[src/rtl/pipeline_debug_control_pkg.sv]
// ============================================================================
// Module   : pipeline_debug_control_pkg
// Brief    : Shared command/ack bytes, state encoding and default halt word.
// Revision : 1.0 - initial release
// ============================================================================
`default_nettype none

package pipeline_debug_control_pkg;

   typedef enum logic [2:0] {
      ST_IDLE = 3'd0,
      ST_LOAD = 3'd1,
      ST_RUN  = 3'd2,
      ST_STEP = 3'd3,
      ST_ACK  = 3'd4
   } state_t;

   localparam logic [7:0] c_cmd_load = 8'h4C;
   localparam logic [7:0] c_cmd_run  = 8'h43;
   localparam logic [7:0] c_cmd_step = 8'h53;
   localparam logic [7:0] c_cmd_next = 8'h4E;
   localparam logic [7:0] c_cmd_exit = 8'h45;

   localparam logic [7:0] c_ack_load = 8'h41;
   localparam logic [7:0] c_ack_halt = 8'h48;

   localparam logic [31:0] c_halt_word = 32'hFFFF_FFFF;

endpackage

`default_nettype wire

[src/rtl/pipeline_debug_control_byte_assembler.sv]
// ============================================================================
// Module   : pipeline_debug_control_byte_assembler
// Brief    : Packs host bytes MSB-first into words, flagging each 4th byte.
// Revision : 1.0 - initial release
// ============================================================================
`default_nettype none

module pipeline_debug_control_byte_assembler #(
   parameter int LEN = 32
) (
   input  logic           clk,
   input  logic           rst,
   input  logic           i_byte_valid,
   input  logic [7:0]     i_byte,
   output logic           o_word_valid,
   output logic [LEN-1:0] o_word
);

   // Only the first three bytes need storing; the fourth is taken straight
   // from the input so the word is available in the same cycle.
   logic [LEN-9:0] r_shift;
   logic [1:0]     r_count;
   logic [LEN-1:0] w_word;

   assign w_word       = {r_shift, i_byte};
   assign o_word       = w_word;
   assign o_word_valid = i_byte_valid && (r_count == 2'd3);

   always_ff @(posedge clk) begin
      if (rst) begin
         r_shift <= '0;
         r_count <= 2'd0;
      end else if (i_byte_valid) begin
         r_shift <= w_word[LEN-9:0];
         r_count <= r_count + 2'd1;
      end
   end

endmodule

`default_nettype wire

[src/rtl/pipeline_debug_control.sv]
// ============================================================================
// Module   : pipeline_debug_control
// Brief    : Host-driven program loader and run/step/halt sequencer for the
//            pipeline clock-enable and reset.
// Revision : 1.0 - initial release
// ============================================================================
`default_nettype none

module pipeline_debug_control
   import pipeline_debug_control_pkg::*;
#(
   parameter int             LEN       = 32,
   parameter int             ADDR_W    = 10,
   parameter logic [LEN-1:0] HALT_WORD = LEN'(c_halt_word)
) (
   input  logic              clk,
   input  logic              reset,
   input  logic [7:0]        in_rx_data,
   input  logic              in_rx_valid,
   input  logic              in_halt,
   input  logic              in_tx_busy,
   output logic [7:0]        out_tx_data,
   output logic              out_tx_start,
   output logic              out_pipe_enable,
   output logic              out_pipe_reset,
   output logic              out_imem_we,
   output logic [ADDR_W-1:0] out_imem_addr,
   output logic [LEN-1:0]    out_imem_data,
   output logic [2:0]        out_state
);

   state_t              r_state, w_state_next;
   logic                r_halted, w_halted_next;
   logic [7:0]          r_ack_byte, w_ack_next;
   logic                r_step_pulse, w_step_fire;
   logic                r_prst_hold;
   logic                r_imem_we;
   logic [ADDR_W-1:0]   r_imem_addr;
   logic [LEN-1:0]      r_imem_data;
   logic                w_word_valid;
   logic [LEN-1:0]      w_word;

   pipeline_debug_control_byte_assembler #(
      .LEN (LEN)
   ) u_byte_assembler (
      .clk          (clk),
      .rst          (reset),
      .i_byte_valid (in_rx_valid && (r_state == ST_LOAD)),
      .i_byte       (in_rx_data),
      .o_word_valid (w_word_valid),
      .o_word       (w_word)
   );

   always_ff @(posedge clk) begin
      if (reset) begin
         r_state <= ST_IDLE;
      end else begin
         r_state <= w_state_next;
      end
   end

   always_comb begin
      w_state_next  = r_state;
      w_halted_next = r_halted;
      w_ack_next    = r_ack_byte;
      w_step_fire   = 1'b0;
      case (r_state)
         ST_IDLE: begin
            if (in_rx_valid) begin
               if (in_rx_data == c_cmd_load) begin
                  w_state_next  = ST_LOAD;
                  w_halted_next = 1'b0;
               end else if (in_rx_data == c_cmd_run && !r_halted) begin
                  w_state_next = ST_RUN;
               end else if (in_rx_data == c_cmd_step && !r_halted) begin
                  w_state_next = ST_STEP;
               end
            end
         end
         ST_LOAD: begin
            if (w_word_valid && (w_word == HALT_WORD)) begin
               w_state_next = ST_ACK;
               w_ack_next   = c_ack_load;
            end
         end
         ST_RUN: begin
            if (in_halt) begin
               w_state_next  = ST_ACK;
               w_ack_next    = c_ack_halt;
               w_halted_next = 1'b1;
            end
         end
         ST_STEP: begin
            // A halt during a step pulse wins over any command in that cycle.
            if (r_step_pulse && in_halt) begin
               w_state_next  = ST_ACK;
               w_ack_next    = c_ack_halt;
               w_halted_next = 1'b1;
            end else if (in_rx_valid) begin
               if (in_rx_data == c_cmd_next) begin
                  w_step_fire = 1'b1;
               end else if (in_rx_data == c_cmd_exit) begin
                  w_state_next = ST_IDLE;
               end else if (in_rx_data == c_cmd_run) begin
                  w_state_next = ST_RUN;
               end
            end
         end
         ST_ACK: begin
            if (!in_tx_busy) begin
               w_state_next = ST_IDLE;
            end
         end
         default: begin
            w_state_next = ST_IDLE;
         end
      endcase
   end

   always_ff @(posedge clk) begin
      if (reset) begin
         r_halted     <= 1'b0;
         r_ack_byte   <= 8'h00;
         r_step_pulse <= 1'b0;
         r_prst_hold  <= 1'b1;
         r_imem_we    <= 1'b0;
         r_imem_addr  <= '0;
         r_imem_data  <= '0;
      end else begin
         r_halted     <= w_halted_next;
         r_ack_byte   <= w_ack_next;
         r_step_pulse <= w_step_fire;
         r_prst_hold  <= (r_state == ST_LOAD);
         r_imem_we    <= w_word_valid;
         if (w_word_valid) begin
            r_imem_data <= w_word;
         end
         // Address advances after the write cycle so it stays stable during it.
         if (r_imem_we) begin
            r_imem_addr <= (r_imem_data == HALT_WORD) ? '0
                                                       : r_imem_addr + ADDR_W'(1);
         end
      end
   end

   assign out_pipe_enable = !reset &&
                            (((r_state == ST_RUN) && !in_halt) ||
                             ((r_state == ST_STEP) && r_step_pulse));
   assign out_pipe_reset  = reset || (r_state == ST_LOAD) || r_prst_hold;
   assign out_tx_start    = !reset && (r_state == ST_ACK) && !in_tx_busy;
   assign out_tx_data     = out_tx_start ? r_ack_byte : 8'h00;
   assign out_imem_we     = r_imem_we;
   assign out_imem_addr   = r_imem_addr;
   assign out_imem_data   = r_imem_data;
   assign out_state       = r_state;

endmodule

`default_nettype wire
[config.mk]
export PLATFORM = asap7
export DESIGN_NAME = pipeline_debug_control
export DESIGN_NICKNAME = d
export VERILOG_FILES = /design/src/rtl/pipeline_debug_control_pkg.sv /design/src/rtl/pipeline_debug_control_byte_assembler.sv /design/src/rtl/pipeline_debug_control.sv
export SDC_FILE = /design/constraint.sdc
export NUM_CORES = 1
export LEC_CHECK = 0
export BUFFER_PORTS_ARGS = -buffer_cell BUFx3_ASAP7_75t_R
export CORE_ASPECT_RATIO = 1.1
export CORE_UTILIZATION = 52
export CORNER = WC
export DETAILED_ROUTE_END_ITERATION = 10
export GPL_TIMING_DRIVEN = 0
export PLACE_DENSITY = 0.78
export SYNTH_ARGS = -nofsm -noshare
export SYNTH_HDL_FRONTEND = slang
export SYNTH_SLANG_ARGS = --single-unit
export TNS_END_PERCENT = 100
[constraint.sdc]
# times in ps, capacitances in fF
create_clock -name clk -period 541 [get_ports clk]
set_clock_uncertainty 20 [all_clocks]
set_input_delay 135.25 -clock clk [delete_from_list [all_inputs] [get_ports clk]]
set_output_delay 135.25 -clock clk [all_outputs]
set_load 10 [all_outputs]
==> results.sh, run 1 <==
export IMPL_status="complete, but fails checks"
export IMPL_violations="negative setup slack"
export IMPL_cp_arrival_ps=621
export IMPL_final_cell_mix="BUFx2, DFFHQNx1, INVx1, NAND2x1, BUFx3"
export IMPL_p_total_mw=0.354
export IMPL_drt_iter0_markers=84
export IMPL_min_to="r_ack_byte[6]"
export IMPL_synthToLayoutAreaGrowth_pct=19.1
export IMPL_ios=70
export IMPL_clk_latency_ps=96
export IMPL_via_per_inst=6.19
export IMPL_place_congestion=0.555
export IMPL_max_slew_margin=0.486
export IMPL_clockBufferDepth=2
export IMPL_ir_worst_vdd_uv=1780
export IMPL_rsz0062_at_grt="true"
export IMPL_cp_cell_sequence="OR4x1 > OR5x1 > OR5x1 > OR3x2 > AND2x4 > OR4x1 > OA211x2 > BUFx6f"
export IMPL_numCtsBuffers=9
export IMPL_place_inst=612
export IMPL_drive_above_1_share=0.479
export IMPL_drt_first_pass_iters=4
export IMPL_p_leak_nw=1030
export IMPL_synth_flop_cell="DFFHQNx1"
export IMPL_crit_path_start_kind="flop"
export IMPL_drt_wirelength_per_cell_um=1.62
export IMPL_fin_cells=637
export IMPL_synth_area_per_cell_um2=0.120
export IMPL_postLayoutCellArea_um2=66.6
export IMPL_row_count=39
export IMPL_synth_seq_cells=78
export IMPL_rrSetupSlack_ps=-3
export IMPL_setup_tns_ps=-3.19
export IMPL_fmaxAchievable_mhz=1840
export IMPL_synth_warnings=1
export IMPL_worst_pin_slew_ps=164
export IMPL_hold_viol_final=0
export IMPL_synth_async_sr_flop_share=0
export IMPL_crit_family="simple AND/OR/NAND/NOR gates"
export IMPL_die_x_um=11.9
export IMPL_nFillCells=596
export IMPL_critPathCaptureType="flop"
export IMPL_die_y_um=12.9
export IMPL_syn_instance_count=468
export IMPL_r2r_end="out_state[1]"
export IMPL_fp_dieArea_um2=153
export IMPL_synth_distinct_cells=31
export IMPL_root_buffer="BUFx2"
export IMPL_regArea_um2=22.7
export IMPL_grt_pass1_vias=3791
export IMPL_syn_area_um2=55.9
export IMPL_core_area_um2=103
export IMPL_grt_max_degree=12
export IMPL_path_max_fanout=3
export IMPL_finalSetupViolCount=1
export IMPL_crit_buf_inv=1
export IMPL_drtAntennaViolNets=0
export IMPL_vias=3942
export IMPL_worstSetupPathType="reg -> reg"
export IMPL_maxCapViolCount=0
export IMPL_min_period_ps=544
export IMPL_reg2reg_depth=8
export IMPL_setup_ws_ps=-3.19
export IMPL_crit_required_ps=618
export IMPL_post_route_drc_count=0
export IMPL_hold_path_class="in -> reg"
export IMPL_initial_core_util=0.541
export IMPL_max_stage_delay_ps=92
export IMPL_final_common_cell="BUFx2"
export IMPL_grt_ovfl_total=0
export IMPL_holdPathStages=2
export IMPL_htree_levels=3
export IMPL_slew_viol_final=0
export IMPL_place_area_um2=64.0
export IMPL_grt_first_pass_wirelength_um=1660
export IMPL_io_buffers=62
export IMPL_seq_area_frac_synth=0.407
export IMPL_period_share=1.01
export IMPL_timing_rr_start="u_byte_assembler.r_shift[15]"
export IMPL_cts_sinks=78
export IMPL_dp_hpwl_um=807
export IMPL_min_delay_start="reset"
export IMPL_grt_total_usage=0.0851
export IMPL_cts_tree="built"
export IMPL_routed_wl_um=1030
export IMPL_place_ws_ps=-51.7
export IMPL_multi_input_area_um2=23.1
export IMPL_powerDensity_mw_per_mm2=5320
export IMPL_fin_nets=569
export IMPL_slowest_stage="DFFHQNx1"
export IMPL_path_clk_slew_ps=52
export IMPL_startpoint="u_byte_assembler.r_shift[15]"
export IMPL_diodes=0
[metrics by stage]
stage / util / hold WS [ps]
2_1_floorplan: - / 59.0
3_3_place_gp: 0.618 / 62.3
3_5_place_dp: 0.618 / 64.7
4_1_cts: 0.642 / 21.5
5_1_grt: 0.644 / 13.8
6_report: 0.644 / 27.1
[final cells by class]
cell class                      instances  area share
Multi-Input combinational cell        224       0.347
Clock buffer                           14      0.0199
Tap cell                               78      0.0341
Sequential cell                        78       0.341
Inverter                               78      0.0527
Tie cell                                5     0.00328
Timing Repair Buffer                   73      0.0981
Buffer                                 87       0.104
[cell usage after synthesis, drive strengths merged (4+ instances only)]
cell type  count  area (µm²)
OR5            4       0.467
OR3           12        1.06
AND2          10       0.933
DFFHQN        78        22.7
INV           78        3.47
NAND2         66        5.77
NOR2           5       0.437
OA211         59        6.88
AO21           6       0.525
OA21           4       0.408
AND3          11       0.962
BUF           87        6.72
OR2            7       0.612
OR4           20        2.04
[sequential cells by signal (all words and copies together) (netlist names)]
name / cells
out_imem_data: 32
u_byte_assembler.r_shift: 24
out_imem_addr: 10
out_state: 3
r_ack_byte: 3
u_byte_assembler.r_count: 2
out_imem_we: 1
r_halted: 1
r_prst_hold: 1
r_step_pulse: 1
[worst max path at each step]
| stage | to | slack [ps] | cells past startpoint |
|---|---|---|---|
| after global placement | out_state[1] | -53 | 10 |
| final | out_state[1] | -3 | 8 |
| after global routing | out_tx_data[0] | -14 | 5 |
| after CTS | out_tx_data[3] | -2 | 5 |
| after detailed placement | out_state[1] | -52 | 10 |
| after floorplan | out_state[1] | -5 | 8 |
[what timing repair did]
action	in CTS	in global routing
setup buffers	9	2
hold buffers	0	0
pin swaps	11	3
gates resized for setup	13	5
setup endpoints to repair	7	37
[routing by layer]
layer | global-route usage | vias to the layer above | wire [µm]
M1 | - | 1638 | -
M2 | 0.175 | 2053 | 385
M3 | 0.177 | 202 | 518
M4 | 0.0265 | 49 | 80
M5 | 0.0371 | 0 | 45
M6 | 0 | 0 | 0
M7 | 0 | - | 0
[worst reg2reg max path: cells and delay by family (launching register included)]
kind                   cells  stage delay (ps)
and+or+nand+nor            6              350
AOI/OAI and AO/OA          1               57
buffers and inverters      1               27
DFF                        1               92
[cells by family after synthesis]
kind of cell | Yosys count | synth area share
flops | 78 | 0.407
buf+inv | 165 | 0.182
xor+xnor | 5 | 0.0143
compound gates | 78 | 0.162
other cells | 1 | 0.000782
simple gates | 141 | 0.234
[where the power goes]
part           switching [mW]  leakage, nW  internal, mW
clock                  0.0410         20.7        0.0306
sequential             0.0138          199         0.158
combinational          0.0550          810        0.0553
total                   0.110         1030         0.244
(Power assumes the default switching activity.)
==> run 2: changes to the inputs <==
- BUFFER_PORTS_ARGS: -buffer_cell BUFx3_ASAP7_75t_R -> not set
- CORE_UTILIZATION: 52 -> 57
- DONT_BUFFER_PORTS: not set -> 1
==> run 2 against run 1 <==
  * The flow still finishes with violations (negative setup slack)
  * Global-route usage rose by 0.52 points
  * Sequential share of layout area rose by 2.2 points
  * Largest power group unchanged
  * Die area fell by 7.4%
  * Non-clock buffer count fell by 56
==> results.sh, run 2 (synthesis gave the netlist of run 1 again) <==
export IMPL_max_slew_margin=0.264
export IMPL_grt_pass1_vias=3658
export IMPL_row_count=38
export IMPL_cp_common_cell="OR5x1"
export IMPL_cp_cell_sequence="OR4x1 > OR5x1 > OR5x1 > OR3x2 > AND2x4 > BUFx6f > NOR2x2 > BUFx3 > OA21x2"
export IMPL_place_inst=548
export IMPL_grt_max_degree=13
export IMPL_timing_rr_start="u_byte_assembler.r_shift[15]"
export IMPL_hold_viol_final=0
export IMPL_rrSetupSlack_ps=-10
export IMPL_via_per_inst=6.41
export IMPL_vias=3722
export IMPL_grt_ovfl_total=0
export IMPL_crit_required_ps=598
export IMPL_io_buffers=0
export IMPL_core_area_um2=96.4
export IMPL_largest_register_ffs=32
export IMPL_powerDensity_mw_per_mm2=5930
export IMPL_grt_total_usage=0.0903
export IMPL_cp_arrival_ps=608
export IMPL_violations="negative setup slack"
export IMPL_min_to="r_ack_byte[6]"
export IMPL_diodes=0
export IMPL_drt_wirelength_per_cell_um=1.78
export IMPL_clk_latency_ps=97
export IMPL_drt_iter0_markers=66
export IMPL_routed_wl_um=1040
export IMPL_r2r_end="out_state[2]"
export IMPL_place_congestion=0.550
export IMPL_final_cell_mix="BUFx2, DFFHQNx1, INVx1, NAND2x1, OA211x2"
export IMPL_rsz0062_at_grt="true"
export IMPL_crit_path_start_kind="flop"
export IMPL_htree_levels=3
export IMPL_synthToLayoutAreaGrowth_pct=11.8
export IMPL_path_clk_slew_ps=57
export IMPL_ir_worst_vdd_uv=1790
export IMPL_clockBufferDepth=2
export IMPL_ios=70
export IMPL_slew_viol_final=0
export IMPL_cts_tree="built"
export IMPL_drt_first_pass_iters=4
export IMPL_holdPathStages=2
export IMPL_dp_hpwl_um=777
export IMPL_hold_path_class="in -> reg"
export IMPL_crit_family="simple AND/OR/NAND/NOR gates"
export IMPL_fin_cells=581
export IMPL_path_max_fanout=3
export IMPL_maxCapViolCount=0
export IMPL_min_period_ps=551
export IMPL_initial_core_util=0.580
export IMPL_place_ws_ps=-34.3
export IMPL_min_delay_start="reset"
export IMPL_slowest_stage="DFFHQNx1"
export IMPL_post_route_drc_count=0
export IMPL_reg2reg_depth=9
export IMPL_drtAntennaViolNets=0
export IMPL_numCtsBuffers=9
export IMPL_root_buffer="BUFx2"
export IMPL_grt_first_pass_wirelength_um=1650
export IMPL_p_leak_nw=870
export IMPL_fin_nets=513
export IMPL_status="complete, but fails checks"
export IMPL_setup_tns_ps=-40.0
export IMPL_setup_ws_ps=-10.1
export IMPL_fp_dieArea_um2=142
export IMPL_critPathCaptureType="flop"
export IMPL_fmaxAchievable_mhz=1810
export IMPL_fin_util=0.649
export IMPL_worst_pin_slew_ps=235
export IMPL_die_x_um=11.4
export IMPL_die_y_um=12.4
export IMPL_crit_buf_inv=2
export IMPL_finalSetupViolCount=7
export IMPL_cts_sinks=78
export IMPL_period_share=1.02
export IMPL_worstSetupPathType="reg -> reg"
export IMPL_max_stage_delay_ps=96
export IMPL_final_common_cell="BUFx2"
export IMPL_drive_above_1_share=0.444
export IMPL_holdBufCountCts=0
run 2: worst max-delay path by stage:
stage / cells after the start / slack [ps] / start / to
floorplan: 8 / -5 / u_byte_assembler.r_shift[14] / out_state[1]
global placement: 8 / -33 / u_byte_assembler.r_shift[15] / out_state[1]
detailed placement: 8 / -34 / u_byte_assembler.r_shift[15] / out_state[1]
CTS: 4 / -10 / out_state[0] / out_tx_data[3]
global route: 4 / -28 / out_state[1] / out_tx_data[6]
finish: 9 / -10 / u_byte_assembler.r_shift[15] / out_state[2]
run 2: report_power, final:
group	total [mW]	internal (mW)	switching (mW)
Combinational	0.117	0.0580	0.0585
Clock	0.0821	0.0384	0.0437
Sequential	0.172	0.158	0.0141
Total	0.371	0.254	0.116
run 2: metrics by stage:
step | hold slack, ps | cell area (µm²) | power [mW]
floorplan | 59.0 | 56.3 | 0.266
global placement | 61.4 | 58.5 | 0.274
detailed placement | 62.5 | 58.5 | 0.275
CTS | 19.4 | 61.6 | 0.363
global route | 11.1 | 62.5 | 0.382
finish | 23.6 | 62.5 | 0.371
run 2: what timing repair did:
item / in CTS / in global routing
gates resized for setup: 22 / 12
setup buffers: 15 / 4
hold endpoints to repair: 0 / 0
cloned: 0 / 0
pin swaps: 13 / 11
endpoints found under the setup margin: 39 / 32
run 2: final cells by class:
type	instances	area, µm²
repair buffers	19	1.74
plain buffers	85	6.68
fillers	518	33.9
clock inverters	1	0.0729
inverters	78	3.62
flip-flops and latches	78	22.7
clock buffers	15	1.57
well taps	76	2.22
tie cells	5	0.219
multi-input cells	224	23.7
run 2: per-layer routing:
metal	up-vias	routed length, µm	track usage
M6	0	0	0
M4	55	83	0.0297
M7	-	0	0
M1	1526	-	-
M3	190	520	0.192
M5	0	56	0.0418
M2	1951	376	0.179
